$ cat config.mk
export PLATFORM = asap7
export DESIGN_NAME = bt_command_rx
export DESIGN_NICKNAME = d
export VERILOG_FILES = /design/src/rtl/bt_command_rx.sv
export SDC_FILE = /design/constraint.sdc
export NUM_CORES = 1
export LEC_CHECK = 0
export ABC_AREA = 1
export BUFFER_PORTS_ARGS = -buffer_cell BUFx2_ASAP7_75t_R
export CORE_AREA = 1 1 12.8 13
export CORNER = TC
export DETAILED_ROUTE_END_ITERATION = 6
export DIE_AREA = 0 0 13.8 14
export GPL_TIMING_DRIVEN = 0
export PLACE_DENSITY = 0.5
export SLEW_MARGIN = 10
export SYNTH_ARGS = -nofsm -noshare
export SYNTH_HDL_FRONTEND = slang
export SYNTH_SLANG_ARGS = --single-unit
$ cat constraint.sdc
# times in ps, capacitances in fF
create_clock -name clk -period 350 [get_ports clk]
set_input_delay 35 -clock clk [delete_from_list [all_inputs] [get_ports clk]]
set_output_delay 35 -clock clk [all_outputs]
set_load 1 [all_outputs]
$ cat src/rtl/bt_command_rx.sv
// UART receiver (8N1, LSB first) with a one-byte ASCII command decoder.
// Direction and state requests are held levels. Byte, command and framing events are one-cycle pulses.
module bt_command_rx #(
  parameter int unsigned CLK_HZ = 100_000_000,
  parameter int unsigned BAUD   = 9600
) (
  input  logic       clk,
  input  logic       rst,
  input  logic       rx,
  output logic [1:0] dir,
  output logic [2:0] state_choice,
  output logic [7:0] rx_data,
  output logic       rx_valid,
  output logic       cmd_valid,
  output logic       frame_err
);

  localparam int unsigned DIV   = CLK_HZ / BAUD;
  localparam int unsigned HALF  = DIV / 2;
  localparam int unsigned CNT_W = 16;

  localparam logic [CNT_W-1:0] DIV_LAST  = CNT_W'(DIV - 1);
  localparam logic [CNT_W-1:0] HALF_LAST = CNT_W'(HALF - 1);

  typedef enum logic [2:0] {
    S_IDLE,
    S_START,
    S_DATA,
    S_STOP,
    S_BREAK
  } state_t;

  state_t           state, state_d;
  logic [CNT_W-1:0] cnt, cnt_d;
  logic [2:0]       idx, idx_d;
  logic [7:0]       sh, sh_d;
  logic             rx_m, rx_s;

  logic [1:0]       dir_d;
  logic [2:0]       state_choice_d;
  logic [7:0]       rx_data_d;
  logic             rx_valid_d, cmd_valid_d, frame_err_d;

  // Two-flop synchronizer, preset to the idle line level
  always_ff @(posedge clk or negedge rst) begin
    if (!rst) begin
      rx_m <= 1'b1;
      rx_s <= 1'b1;
    end else begin
      rx_m <= rx;
      rx_s <= rx_m;
    end
  end

  // State, datapath and output registers
  always_ff @(posedge clk or negedge rst) begin
    if (!rst) begin
      state        <= S_IDLE;
      cnt          <= '0;
      idx          <= '0;
      sh           <= '0;
      dir          <= 2'b00;
      state_choice <= 3'b000;
      rx_data      <= 8'h00;
      rx_valid     <= 1'b0;
      cmd_valid    <= 1'b0;
      frame_err    <= 1'b0;
    end else begin
      state        <= state_d;
      cnt          <= cnt_d;
      idx          <= idx_d;
      sh           <= sh_d;
      dir          <= dir_d;
      state_choice <= state_choice_d;
      rx_data      <= rx_data_d;
      rx_valid     <= rx_valid_d;
      cmd_valid    <= cmd_valid_d;
      frame_err    <= frame_err_d;
    end
  end

  // Next-state, bit sampling and command decode
  always_comb begin
    state_d        = state;
    cnt_d          = cnt + CNT_W'(1);
    idx_d          = idx;
    sh_d           = sh;
    dir_d          = dir;
    state_choice_d = state_choice;
    rx_data_d      = rx_data;
    rx_valid_d     = 1'b0;
    cmd_valid_d    = 1'b0;
    frame_err_d    = 1'b0;

    case (state)
      S_IDLE: begin
        cnt_d = '0;
        if (!rx_s) state_d = S_START;
      end
      S_START: begin
        if (cnt == HALF_LAST) begin
          cnt_d   = '0;
          idx_d   = '0;
          state_d = rx_s ? S_IDLE : S_DATA;
        end
      end
      S_DATA: begin
        if (cnt == DIV_LAST) begin
          cnt_d     = '0;
          sh_d[idx] = rx_s;
          idx_d     = idx + 3'd1;
          if (idx == 3'd7) state_d = S_STOP;
        end
      end
      S_STOP: begin
        if (cnt == DIV_LAST) begin
          cnt_d = '0;
          if (rx_s) begin
            rx_data_d  = sh;
            rx_valid_d = 1'b1;
            state_d    = S_IDLE;
            // Letters accepted in either case; digits select game state
            case (sh)
              8'h61, 8'h41: begin dir_d = 2'b00; cmd_valid_d = 1'b1; end
              8'h64, 8'h44: begin dir_d = 2'b01; cmd_valid_d = 1'b1; end
              8'h77, 8'h57: begin dir_d = 2'b10; cmd_valid_d = 1'b1; end
              8'h73, 8'h53: begin dir_d = 2'b11; cmd_valid_d = 1'b1; end
              8'h31:        begin state_choice_d = 3'b010; cmd_valid_d = 1'b1; end
              8'h30:        begin state_choice_d = 3'b101; cmd_valid_d = 1'b1; end
              8'h72, 8'h52: begin state_choice_d = 3'b000; cmd_valid_d = 1'b1; end
              default:      ;
            endcase
          end else begin
            frame_err_d = 1'b1;
            state_d     = S_BREAK;
          end
        end
      end
      S_BREAK: begin
        cnt_d = '0;
        if (rx_s) state_d = S_IDLE;
      end
      default: state_d = S_IDLE;
    endcase
  end

endmodule

After elaboration in Yosys (flattened, before gate mapping)
Index checks and enable logic that the tools add are counted.
{ "word_totals": {"elab_cells": 90, "register_bits": 48, "output_inout_bits": 16, "input_bits": 3} }
{ "op_classes": {"n_addsub": 2, "order_cmp": 2, "eq_ne": 25, "muxes": 30, "reduce_logical": 19} }
{ "ops": {"columns": ["op", "n"], "rows": [
  ["equality test 8 x 7 -> 1 bit, second input constant", 10],
  ["case mux 16 bit (3 select lines)", 1],
  ["two-way mux 16 bit", 2],
  ["two-way mux 3 bit", 9],
  ["adder 16 x 1 -> 16 bit, second input constant", 1],
  ["equality test 16 x 13 -> 1 bit, second input constant", 1],
  ["equality test 16 x 14 -> 1 bit, second input constant", 1],
  ["equality test 8 x 6 -> 1 bit, second input constant", 2],
  ["case mux 3 bit (5 select lines)", 1],
  ["OR reduction 2 bit", 7],
  ["!= test 2 bit, second input constant", 6],
  ["OR reduction 12 bit", 1],
  ["two-way mux 1 bit", 11],
  ["case mux 3 bit (3 select lines)", 1],
  ["bitwise mux 8 bit", 1],
  ["case mux 2 bit (4 select lines)", 1],
  ["AND reduction 4 bit", 2],
  ["equality test 3 x 2 -> 1 bit, second input constant", 2],
  ["equality test 3 bit, second input constant", 2],
  ["case mux 3 bit (2 select lines)", 1],
  ["AND reduction 3 bit", 2],
  ["AND reduction 6 bit", 1],
  ["< comparator 3 x 4 -> 1 bit, second input constant", 1],
  ["nonzero test 4 bit", 1],
  ["10 further kinds", 10]
]} }

Depth between registers and ports, before layout
Gate-level depths: netlist of run 1.
{ "logic_depth": {"word_depth": 6, "ltp_mapped": 10, "depth_no_buf": 9} }

Worst setup path before layout of run 1
OpenSTA, ideal clock, no wires.
{ "synth_timing": {"path_type": "register to register", "from": "register cnt[13]", "to": "register cnt[10]", "setup_slack_ps": 56.5, "setup_ps": 19.8, "n_path_buf": 1, "stages_incl_launch_ff": 10, "period_less_slack_ps": 293.5, "t_arrival_ps": 273.8, "t_required_ps": 330.2, "path_cell_list": "DFFASRHQNx1 INVx1 NOR2x1 AND2x2 NAND2x1 OAI21x1 NAND2x2 NOR2x2 BUFx12f NOR2x2"} }
{ "synth_between": {"elab_chain_cells": 3, "elab_cells_between_ends": 5, "cone_classes": "eq/ne (2); mux (3)"} }
{ "synth_rtl": {"columns": ["element", "line_no", "text"], "rows": [
  ["start: declaration", "34", "logic [CNT_W-1:0] cnt, cnt_d;"],
  ["start signal: assignment", "70", "cnt <= cnt_d;"],
  ["equality test 16 x 14 -> 1 bit / equality test 16 x 13 -> 1 bit (equally long branches)", "108, 116, 101", null],
  ["two-way mux 16 bit, on equally long branches", "108, 116, 101", null],
  ["case mux 16 bit (3 select lines) *", "95", "case (state)"],
  ["net cnt_d[10]", "34", null]
]} }
The timed path passes the listed nets; every way through them passes the cells marked *.
A chain may end at the register's enable or synchronous reset.

Worst setup path after layout of run 1
{ "layout_timing": {"from": "register cnt[13]", "to": "register cnt[5]"} }
The elaborated chain is that of the path after synthesis.

==> summary.md, run 1 <==
| Metric | Value |
|---|---|
| DRT Pass-1 Iters | `4` |
| Max Clock Skew | `3.90 ps` |
| Fin cells | `520` |
| Instance count on the critical path | `9` |
| Syn_area_per_cell | `0.132 sq um` |
| Gr ovfl total | `0` |
| Synth warn | `1` |
| LEAKAGE | `43.9 nW` |
| Vias in the first global route | `2703` |
| Share of cells above drive strength 1 | `a little under a quarter` |
| R2R cell count | `9` |
| Worst Tran Pin Value | `213 ps` |
| Simple-Gate Fraction of Synth Area | `about two fifths` |
| Setup ws final | `about 22 ps` |
| Total track usage | `between 5 and 6%` |
| Mapped Cells | `358` |
| Die width | `13.8 um` |
| Tmin final | `328 ps` |
| ANT cells | `0` |
| Area of the die | `193 sq um` |
| Fin. Hold Viols | `0` |
| Dpl hpwl | `579 um` |
| Commonest non-fill, non-tap cell in the layout | `NAND2x1` |
| Cell-internal power | `about 0.00014 W` |
| Critical Path Start | `cnt[13]$_DFF_PN0_` |
| WP buf/inv | `2` |
| Final Slew Violations | `0` |
| Most frequent cells in the layout | `61 x NAND2x1, 60 x NOR2x1, 48 x INVx1` |
| R2r endpoint | `cnt[5]$_DFF_PN0_` |
| Top cell by count, worst path | `NOR2x2` |
| Clk pin slew, worst setup/hold paths | `26 ps` |
| Dpl cell area | `53.1 sq um` |
| Synth cell types | `30` |
| RSZ-0062 raised after global routing | `no` |
| R2r startpoint | `cnt[13]$_DFF_PN0_` |
| Top FF cell, synth | `DFFASRHQNx1` |
| Logic pwr share | `4.6%` |
| Slew margin rel. | `33.4%` |
| P per Cell Area | `~3600 nW/um^2` |
| Cell class contributing the biggest share of worst-path delay | `simple AND/OR/NAND/NOR gates` |
| Compound-Gate Fraction of Synth Area | `a little under an eighth` |
| Core area | `roughly 140 sq um` |
| Detail Route Antenna Nets | `0` |
| Sw frac | `between 20% and 30%` |
| Highest clock rate | `3050 MHz` |
| P_sw | `around 0.000058 W` |
| CTS tree | `built` |
| Critical Path Max Stage Delay | `85 ps` |
| # port buffers | `18` |
| Worst Hold Class | `in2reg` |
| Drt wl/cell | `approximately 1.4 um` |
| Clock Power Share | `just under 50%` |
| Crit path launch type | `flip-flop` |
| Clock tree buffer depth | `2` |
| Worst Path Max Fanout | `10` |
| Die Ht | `14 um` |
| Slowest cell on crit path | `DFFASRHQNx1` |
| Async S/R FF share, synth | `100%` |
| Final Cell Area | `54.1 sq um` |
| Xor and xnor area share after synthesis | `4.08%` |
| Max VDD drop | `1490 uV` |
| Clk sinks | `47` |
| Max cap viols | `0` |
| Gpl congestion | `approximately 0.51` |
| Tcrit/Tclk final | `93.7%` |
| Post-Place Setup Slack | `around 23 ps` |
| First-pass GRT wire length | `1260 um` |
| Reg power frac | `45.8%` |
| Adder-Cell Fraction of Synth Area | `0%` |
| Vias | `between 2000 and 3000` |
| CTS root buffer | `BUFx4` |
| Main combinational cell family by area after synthesis | `simple AND/OR/NAND/NOR gates` |
| Crit path to | `cnt[5]$_DFF_PN0_` |
| Seq/Total Area, Yosys | `37.8%` |
| Kind of critical path | `reg2reg` |
| 1st-iter DRT viols | `29` |
| Critical path, cell by cell | `INVx1, NOR2x1, AND2x2, NAND2x1, OAI21x1, NAND2x2, NOR2x2, BUFx12f, NOR2x2` |
| Max H-tree Level | `2` |
| Ports | `19` |
| Largest net degree at the start of global routing | `48` |
| Nets | `434` |
| Status | `finished clean` |
| Syn-to-layout area delta | `14.8%` |
| DR DRC count | `0` |
| Wirelength, routed | `725 um` |
| Number of setup buffers added after CTS | `0` |
| CP arrival | `~370 ps` |
| CTS Buf Count | `5` |
| Fin util | `38.7%` |
| Placed insts | `510` |
| Syn Std Cell Area | `47.2 sq um` |
| Setup TNS | `0 ps` |
| Vias per cell | `5.31` |
| Starting Density | `33.7%` |
| Final setup viols | `0` |
| Worst path required time | `392 ps` |
| Flops & latches, synth | `47` |
| Worst-skew pair later-pin latency | `around 59 ps` |
| Row count | `44` |
| Reg2Reg Setup Slack | `22 ps` |
| CP endpoint kind | `flip-flop` |
[how the worst min path moves through the flow]
stage / from / end / slack [ps] / depth (start not counted)
floorplan: rst / rx_m$_DFF_PN1_ / 8 / 0
global placement: rx / rx_m$_DFF_PN1_ / 40 / 1
detailed placement: rx / rx_m$_DFF_PN1_ / 41 / 1
CTS: rx / rx_m$_DFF_PN1_ / 5 / 3
global route: rx / rx_m$_DFF_PN1_ / 3 / 3
finish: rx / rx_m$_DFF_PN1_ / 9 / 3
[through the flow]
step                      hold WS, ps   power, W
final                            8.62   0.000197
after floorplan                  8.33  0.0000981
after detailed placement         40.6   0.000102
after global placement           40.4   0.000102
after global routing             3.27   0.000206
after CTS                        5.30   0.000201
[sequential cells by signal, indices dropped and copies added (netlist names)]
| signal | cells |
|---|---|
| cmd_valid | 1 |
| cnt | 16 |
| dir | 2 |
| frame_err | 1 |
| idx | 3 |
| rx_data | 8 |
| rx_m | 1 |
| rx_s | 1 |
| rx_valid | 1 |
| sh | 8 |
| state | 3 |
| state_choice | 2 |
[what timing repair did]
action                                 4_1_cts  5_1_grt
hold buffers                                 2        0
endpoints found under the hold margin        1        0
gates resized for setup                      0        0
[cells in the mapped netlist, drive strengths merged, types with 3 or more instances]
cell type / instances / area share, %
XNOR2: 5 / 1.7
NOR2: 74 / 15
INV: 52 / 5.0
OA21: 3 / 0.65
AND2: 14 / 2.7
OR2: 3 / 0.56
OAI21: 26 / 6.4
AND3: 12 / 2.2
NAND2: 65 / 13
NAND3: 9 / 3.1
NOR3: 3 / 1.0
AOI21: 7 / 1.7
DFFASRHQN: 47 / 38
XOR2: 7 / 2.4
AO21: 13 / 2.7
BUF: 13 / 3.2
[worst register-to-register path, stage delays in order (launching register included)]
cell,delay [ps]
DFFASRHQNx1,85
INVx1,30
NOR2x1,19
AND2x2,24
NAND2x1,12
OAI21x1,27
NAND2x2,33
NOR2x2,31
BUFx12f,33
NOR2x2,18
[final cells by class]
cell class                 instances  area [sq um]
inverter                          52          2.35
buffer                            13          1.52
fill                             743          85.7
multi-input combinational        245          25.4
tie                               47          2.06
timing repair buffer              20          1.46
clock buffer                       8         0.933
sequential                        47          17.8
tap                               88          2.57
[per-layer routing]
layer / vias to the layer above / wire length (um) / track usage, %
M1: 1185 / - / -
M2: 1508 / 308 / 11.1
M3: 52 / 365 / 10.4
M4: 15 / 35 / 1.83
M5: 0 / 16 / 1.42
M6: 0 / 0 / 0
M7: - / 0 / 0
[logic make-up (layout without fill, tap and decap cells)]
group | count (synthesis) | count (layout)
xor+xnor | 12 | 12
flops | 47 | 47
simple gates | 184 | 184
other cells | 1 | 47
compound gates | 49 | 49
buf+inv | 65 | 93
[power groups by stage]
stage / clock network [W] / registers (W) / logic (W)
6_report: 0.0000977 / 0.0000901 / 0.00000900
5_1_grt: 0.000106 / 0.0000900 / 0.00000995
4_1_cts: 0.000102 / 0.0000901 / 0.00000908
3_5_place_dp: 0 / 0.0000932 / 0.00000871
3_3_place_gp: 0 / 0.0000932 / 0.00000863
2_1_floorplan: 0 / 0.0000932 / 0.00000493
Note: power is estimated with default switching activity, not from simulation.
==> run 2: changes to the inputs <==
--- a/config.mk
+++ b/config.mk
@@ -5,14 +5,14 @@
 export SDC_FILE = /design/constraint.sdc
 export NUM_CORES = 1
 export LEC_CHECK = 0
-export ABC_AREA = 1
 export BUFFER_PORTS_ARGS = -buffer_cell BUFx2_ASAP7_75t_R
-export CORE_AREA = 1 1 12.8 13
+export CORE_AREA = 1 1 11.7 11.9
 export CORNER = TC
 export DETAILED_ROUTE_END_ITERATION = 6
-export DIE_AREA = 0 0 13.8 14
+export DIE_AREA = 0 0 12.7 12.9
 export GPL_TIMING_DRIVEN = 0
 export PLACE_DENSITY = 0.5
+export REMOVE_ABC_BUFFERS = 1
 export SLEW_MARGIN = 10
 export SYNTH_ARGS = -nofsm -noshare
 export SYNTH_HDL_FRONTEND = slang
==> run 2 against run 1 <==
Compared with the run above: sequential cell count stayed put; non-clock buffer count shrank 11; combinational power is 11% lower.
==> summary.md, run 2 <==
| Metric | Value |
|---|---|
| Synth warn | `1 (unchanged)` |
| CTS Buf Count | `5 (unchanged)` |
| Mapped Cells | `277 (was 358)` |
| Max VDD drop | `2440 uV (was 1490 uV)` |
| Fin util | `38.5% (was 38.7%)` |
| Tcrit/Tclk final | `94.7% (was 93.7%)` |
| Max cap viols | `0 (unchanged)` |
| Fin. Hold Viols | `0 (unchanged)` |
| Yosys top cell area share | `46.1% (was 37.8%)` |
| Syn Std Cell Area | `38.6 sq um (was 47.2 sq um)` |
| Synth area leader | `DFFASRHQNx1 (unchanged)` |
| Ports | `19 (unchanged)` |
| Most numerous cell in the Yosys netlist | `DFFASRHQNx1 (was NAND2x1)` |
| Commonest cells post-synth | `47 x DFFASRHQNx1, 34 x INVx1, 30 x NAND2x1 (was 61 x NAND2x1, 60 x NOR2x1, 48 x INVx1)` |
| 1st-iter DRT viols | `92 (was 29)` |
| Final setup viols | `0 (unchanged)` |
| Top flop regs | `cnt (16), rx_data (8), sh (8) (unchanged)` |
| Highest clock rate | `3020 MHz (was 3050 MHz)` |
| DR DRC count | `0 (unchanged)` |
| Post-Place Setup Slack | `3.43 ps (was 23.2 ps)` |
| Die Ht | `12.9 um (was 14 um)` |
| Status | `finished clean (unchanged)` |
| Worst-skew pair later-pin latency | `59 ps (about the same)` |
| CTS tree | `built (unchanged)` |
| Simple-Gate Fraction of Synth Area | `33.7% (was 38.4%)` |
| Vias in the first global route | `2356 (was 2703)` |
| Reg with most FFs | `cnt (unchanged)` |
| Compound-Gate Fraction of Synth Area | `12.0% (was 11.5%)` |
| Flops & latches, synth | `47 (unchanged)` |
| M2 WL | `324 um (was 308 um)` |
| Worst Hold Class | `in2reg (unchanged)` |
| Clk pin slew, worst setup/hold paths | `25 ps (was 26 ps)` |
| Synth top area cells | `DFFASRHQNx1 46%, NAND2x1 6.8%, OA21x2 5.0% (was DFFASRHQNx1 38%, NAND2x1 11%, NOR2x1 11%)` |
| Detail Route Antenna Nets | `0 (unchanged)` |
| Total track usage | `5.38% (was 5.09%)` |
| Worst Path Max Fanout | `8 (was 10)` |
| Top FF cell, synth | `DFFASRHQNx1 (unchanged)` |
| Area of the die | `164 sq um (was 193 sq um)` |
| Die width | `12.7 um (was 13.8 um)` |
| CTS root buffer | `BUFx4 (unchanged)` |
| Largest net degree at the start of global routing | `48 (unchanged)` |
| Max Clock Skew | `4.49 ps (was 3.90 ps)` |
| Row count | `40 (was 44)` |
| Reg area | `17.8 sq um (unchanged)` |
| Core area | `115 sq um (was 140 sq um)` |
| Largest register FFs | `16 (unchanged)` |
| Max H-tree Level | `2 (unchanged)` |
| CP endpoint kind | `flip-flop (unchanged)` |
| Slew margin rel. | `31.5% (was 33.4%)` |
| Drt wl/cell | `1.66 um (was 1.39 um)` |
| Kind of critical path | `reg2reg (unchanged)` |
| Most frequent cells in the layout | `47 x DFFASRHQNx1, 47 x TIEHIx1, 34 x INVx1 (was 61 x NAND2x1, 60 x NOR2x1, 48 x INVx1)` |
| M3 wire len | `318 um (was 365 um)` |
| Starting Density | `33.6% (was 33.7%)` |
| Gpl congestion | `0.525 (was 0.509)` |
| Vias | `2602 (was 2760)` |
| # port buffers | `18 (unchanged)` |
| Nets | `339 (was 434)` |
| ANT cells | `0 (unchanged)` |
| Worst Tran Pin Value | `219 ps (was 213 ps)` |
| Adder-Cell Fraction of Synth Area | `0% (unchanged)` |
| Fillers | `574 (was 743)` |
| Tmin final | `332 ps (was 328 ps)` |
| Async S/R FF share, synth | `100% (unchanged)` |
| Setup ws final | `18.4 ps (was 21.9 ps)` |
| Vias per cell | `6.24 (was 5.31)` |
| Crit path launch type | `flip-flop (unchanged)` |
| P per Cell Area | `4440 nW/um^2 (was 3640 nW/um^2)` |
| Clock tree buffer depth | `2 (unchanged)` |
| Xor and xnor area share after synthesis | `0.830% (was 4.08%)` |
| Gr ovfl total | `0 (unchanged)` |
| Dpl hpwl | `488 um (was 579 um)` |
| DRT Pass-1 Iters | `2 (was 4)` |
| Final Slew Violations | `0 (unchanged)` |
| Syn_area_per_cell | `0.139 sq um (was 0.132 sq um)` |
| Seq/Total Area, Yosys | `46.1% (was 37.8%)` |
| RSZ-0062 raised after global routing | `no (unchanged)` |
| M4 WL | `32 um (was 35 um)` |
| CP arrival | `388 ps (was 370 ps)` |
| Total power | `0.000196 W (was 0.000197 W)` |
| Syn-to-layout area delta | `14.6% (was 14.8%)` |
| First-pass GRT wire length | `1160 um (was 1260 um)` |
| Multi-input logic area | `17.9 sq um (was 25.4 sq um)` |
| Worst path required time | `406 ps (was 392 ps)` |
| Main combinational cell family by area after synthesis | `simple AND/OR/NAND/NOR gates (unchanged)` |
| Clk sinks | `47 (unchanged)` |
| Setup TNS | `0 ps (unchanged)` |
| Synth cell types | `30 (unchanged)` |
| LEAKAGE | `33.6 nW (was 43.9 nW)` |
| Share of cells above drive strength 1 | `23.7% (was 23.8%)` |
| Wirelength, routed | `691 um (was 725 um)` |
==> run 2: changes by cell type after synthesis, sizes merged, moves of 8 or more <==
cell,previous run,this run
NOR2,74,7
NAND2,65,30
OR3,2,22
INV,52,34
OA21,3,19
OAI21,26,10
AND3,12,24
AO21,13,3
AND4,1,9
NAND3,9,1
==> run 2: power by group <==
group	leakage [nW]	internal, W	switching [W]
registers	6.87	0.0000900	0.000000379
logic	25.6	0.000000639	0.00000733
clock network	1.14	0.0000478	0.0000503
total	33.6	0.000138	0.0000580
==> run 2: worst paths after layout <==
kind                                   from                      to  depth (start not counted)  slack, ps
max                        cnt[0]$_DFF_PN0_       sh[5]$_DFFE_PN0P_                          5         18
min                                      rx          rx_m$_DFF_PN1_                          3          9
max reg2reg                cnt[0]$_DFF_PN0_       sh[5]$_DFFE_PN0P_                          5         18
min reg2reg                  rx_m$_DFF_PN1_          rx_s$_DFF_PN1_                          1         47
max in group asynchronous               rst          rx_s$_DFF_PN1_                          1        240
min in group asynchronous               rst  rx_data[1]$_DFFE_PN0P_                          1         12
==> run 2: repair_timing <==
| action | in CTS | in global routing |
|---|---|---|
| endpoints found under the setup margin | 0 | 11 |
| setup buffers | 0 | 2 |
| gates resized for setup | 0 | 0 |
| hold buffers | 2 | 0 |
| endpoints found under the hold margin | 1 | 0 |
==> run 2: metal layers <==
metal / global-route usage, % / vias up / part of all wire [%]
M1: - / 1024 / -
M2: 13.7 / 1482 / 47
M3: 9.82 / 85 / 46
M4: 1.25 / 11 / 4.6
M5: 1.72 / 0 / 2.3
M6: 0 / 0 / 0
M7: 0 / - / 0
==> run 2: kinds of logic (layout without fill, tap and decap cells) <==
kind of cell,count (synthesis),after routing
buffers and inverters,50,64
xor gates and xnor gates,2,2
and+or+nand+nor,136,136
AOI/OAI and AO/OA,41,41
DFF,47,47
other,1,47
==> run 2: worst max-delay path, cell delays in order (launching register included) <==
cell and delay, ps:
DFFASRHQNx1 88, OR5x1 70, OR2x2 34, OR5x1 73, OR3x1 42, AND2x4 20
==> run 2: metrics by stage <==
stage	hold slack (ps)	area (sq um)	cells
2_1_floorplan	8.33	39.3	307
3_3_place_gp	40.9	43.0	405
3_5_place_dp	40.7	43.0	405
4_1_cts	8.63	44.0	415
5_1_grt	6.70	44.3	417
6_report	8.59	44.3	417
==> run 2: layout make-up <==
cell class	instances	area share, %
Multi-Input combinational cell	179	40.5
Sequential cell	47	40.3
Tap cell	80	5.27
Tie cell	47	4.64
Timing Repair Buffer	22	3.82
Inverter	34	3.36
Clock buffer	8	2.11
==> run 3: changes to the inputs <==
--- a/config.mk
+++ b/config.mk
@@ -8,6 +8,7 @@
 export BUFFER_PORTS_ARGS = -buffer_cell BUFx2_ASAP7_75t_R
 export CORE_AREA = 1 1 11.7 11.9
 export CORNER = TC
+export CTS_BUF_LIST = BUFx8_ASAP7_75t_R
 export DETAILED_ROUTE_END_ITERATION = 6
 export DIE_AREA = 0 0 12.7 12.9
 export GPL_TIMING_DRIVEN = 0
==> run 3 against run 2 <==
Compared with the run above: register-to-register slack barely moved; non-clock buffer count fell by 1; worst hold slack got worse by 4.3 ps; clock power rose by 22%; sequential power rose by 0.7%; first-iteration DRC count rose by 1.1%; clock skew fell by 1.2 ps; utilization rose by 0.23 points; via count barely moved; combinational power fell by 2%; final cell count fell by 0.24%; die area did not move; critical endpoint unchanged.
==> summary.md, run 3 (same netlist as run 2, synthesis figures left out) <==
| Metric | Value |
|---|---|
| Max cap viols | `0 (unchanged)` |
| Detail Route Antenna Nets | `0 (unchanged)` |
| Worst-skew pair later-pin latency | `50 ps (was 59 ps)` |
| Setup ws final | `18.9 ps (was 18.4 ps)` |
| Multi-input logic area | `17.9 sq um (unchanged)` |
| DR DRC count | `0 (unchanged)` |
| RSZ-0062 raised after global routing | `no (unchanged)` |
| First-pass GRT wire length | `1170 um (was 1160 um)` |
| Most frequent cells in the layout | `47 x DFFASRHQNx1, 47 x TIEHIx1, 35 x INVx1 (was 47 x DFFASRHQNx1, 47 x TIEHIx1, 34 x INVx1)` |
| Total track usage | `5.41% (was 5.38%)` |
| CP arrival | `376 ps (was 388 ps)` |
| P per Cell Area | `4920 nW/um^2 (was 4440 nW/um^2)` |
| Worst Tran Pin Value | `219 ps (about the same)` |
| ANT cells | `0 (unchanged)` |
| Highest clock rate | `3020 MHz (about the same)` |
| Reg area | `17.8 sq um (unchanged)` |
| Slew margin rel. | `31.6% (was 31.5%)` |
| WHS | `4.31 ps (was 8.59 ps)` |
| Hold depth | `2 (was 3)` |
| Status | `finished clean (unchanged)` |
| Die Ht | `12.9 um (unchanged)` |
| CTS tree | `built (unchanged)` |
| Max VDD drop | `2370 uV (was 2440 uV)` |
| Max H-tree Level | `2 (unchanged)` |
| Fin. Hold Viols | `0 (unchanged)` |
| Gpl congestion | `0.525 (unchanged)` |
| Die width | `12.7 um (unchanged)` |
| Dpl cell area | `43.0 sq um (unchanged)` |
| DRT Pass-1 Iters | `2 (unchanged)` |
| Setup TNS | `0 ps (unchanged)` |
| Clock tree buffer depth | `2 (unchanged)` |
| Fillers | `573 (was 574)` |
| Core area | `115 sq um (unchanged)` |
| LEAKAGE | `34.1 nW (was 33.6 nW)` |
| Final Slew Violations | `0 (unchanged)` |
| Worst Path Max Fanout | `8 (unchanged)` |
| Area of the die | `164 sq um (unchanged)` |
| Starting Density | `33.6% (unchanged)` |
| Wirelength, routed | `695 um (was 691 um)` |
| Ports | `19 (unchanged)` |
| # port buffers | `18 (unchanged)` |
| Vias | `2600 (was 2602)` |
| Final setup viols | `0 (unchanged)` |
| Syn-to-layout area delta | `15.2% (was 14.6%)` |
| Top flop regs | `cnt (16), rx_data (8), sh (8) (unchanged)` |
| Drt wl/cell | `1.67 um (was 1.66 um)` |
| Max Clock Skew | `3.34 ps (was 4.49 ps)` |
| Clk sinks | `47 (unchanged)` |
| Fin util | `38.8% (was 38.5%)` |
| Largest net degree at the start of global routing | `48 (unchanged)` |
| Vias in the first global route | `2353 (was 2356)` |
| Clk pin slew, worst setup/hold paths | `16 ps (was 25 ps)` |
| Share of cells above drive strength 1 | `23.2% (was 23.7%)` |
| CP endpoint kind | `flip-flop (unchanged)` |
| Worst Hold Class | `in2reg (unchanged)` |
| Largest register FFs | `16 (unchanged)` |
| Crit path launch type | `flip-flop (unchanged)` |
| Vias per cell | `6.25 (was 6.24)` |
| Final Cell Area | `44.5 sq um (was 44.3 sq um)` |
| CTS Buf Count | `5 (unchanged)` |
| Post-Place Setup Slack | `3.43 ps (unchanged)` |
| Kind of critical path | `reg2reg (unchanged)` |
| Dpl hpwl | `488 um (unchanged)` |
| 1st-iter DRT viols | `93 (was 92)` |
| Nets | `338 (was 339)` |
| Gr ovfl total | `0 (unchanged)` |
| Reg with most FFs | `cnt (unchanged)` |
| Worst path required time | `395 ps (was 406 ps)` |
| Row count | `40 (unchanged)` |
| Tmin final | `331 ps (was 332 ps)` |
| Tcrit/Tclk final | `94.6% (was 94.7%)` |
| CTS root buffer | `BUFx8 (was BUFx4)` |
| R2R cell count | `5 (unchanged)` |
==> run 3: cell type report <==
class                           instances  area share [%]
Sequential cell                        47            40.0
Clock inverter                          1          0.0982
Clock buffer                            7            2.75
Timing Repair Buffer                   21            3.63
Inverter                               34            3.34
Multi-Input combinational cell        179            40.3
Tap cell                               80            5.24
Tie cell                               47            4.62
==> run 3: worst max-delay path: stages (launching register included) <==
cell and delay [ps]:
DFFASRHQNx1 86, OR5x1 70, OR2x2 34, OR5x1 73, OR3x1 41, AND2x4 20
==> run 3: power by group <==
group	total [W]	switching [W]	internal, W
combinational	0.00000782	0.00000729	0.000000498
clock	0.000120	0.0000520	0.0000684
sequential	0.0000910	0.000000375	0.0000906
total	0.000219	0.0000596	0.000159
==> run 3: final timing paths <==
check                                              end  slack [ps]        startpoint
worst max-delay path                 sh[5]$_DFFE_PN0P_          19  cnt[0]$_DFF_PN0_
worst min-delay path                    rx_m$_DFF_PN1_           4                rx
worst max register to register       sh[5]$_DFFE_PN0P_          19  cnt[0]$_DFF_PN0_
worst min register to register          rx_s$_DFF_PN1_          48    rx_m$_DFF_PN1_
max in group asynchronous               rx_s$_DFF_PN1_         229               rst
min in group asynchronous       rx_data[1]$_DFFE_PN0P_          24               rst
==> run 3: stage by stage <==
stage | cells | total power [W]
after global placement | 405 | 0.000101
final | 416 | 0.000219
after global routing | 416 | 0.000227
after floorplan | 307 | 0.0000973
after CTS | 414 | 0.000222
after detailed placement | 405 | 0.000101
==> run 3: routing by layer <==
layer | vias to the layer above | track usage [%] | wire [um]
M2 | 1475 | 13.8 | 321
M7 | - | 0 | 0
M5 | 0 | 1.79 | 16
M1 | 1022 | - | -
M3 | 90 | 9.74 | 321
M6 | 0 | 0 | 0
M4 | 13 | 1.32 | 35
==> run 3: repair_timing <==
item	4_1_cts	5_1_grt
resized for setup	0	0
setup buffers	0	2
endpoints found under the hold margin	1	0
setup endpoints to repair	0	11
hold buffers	1	0
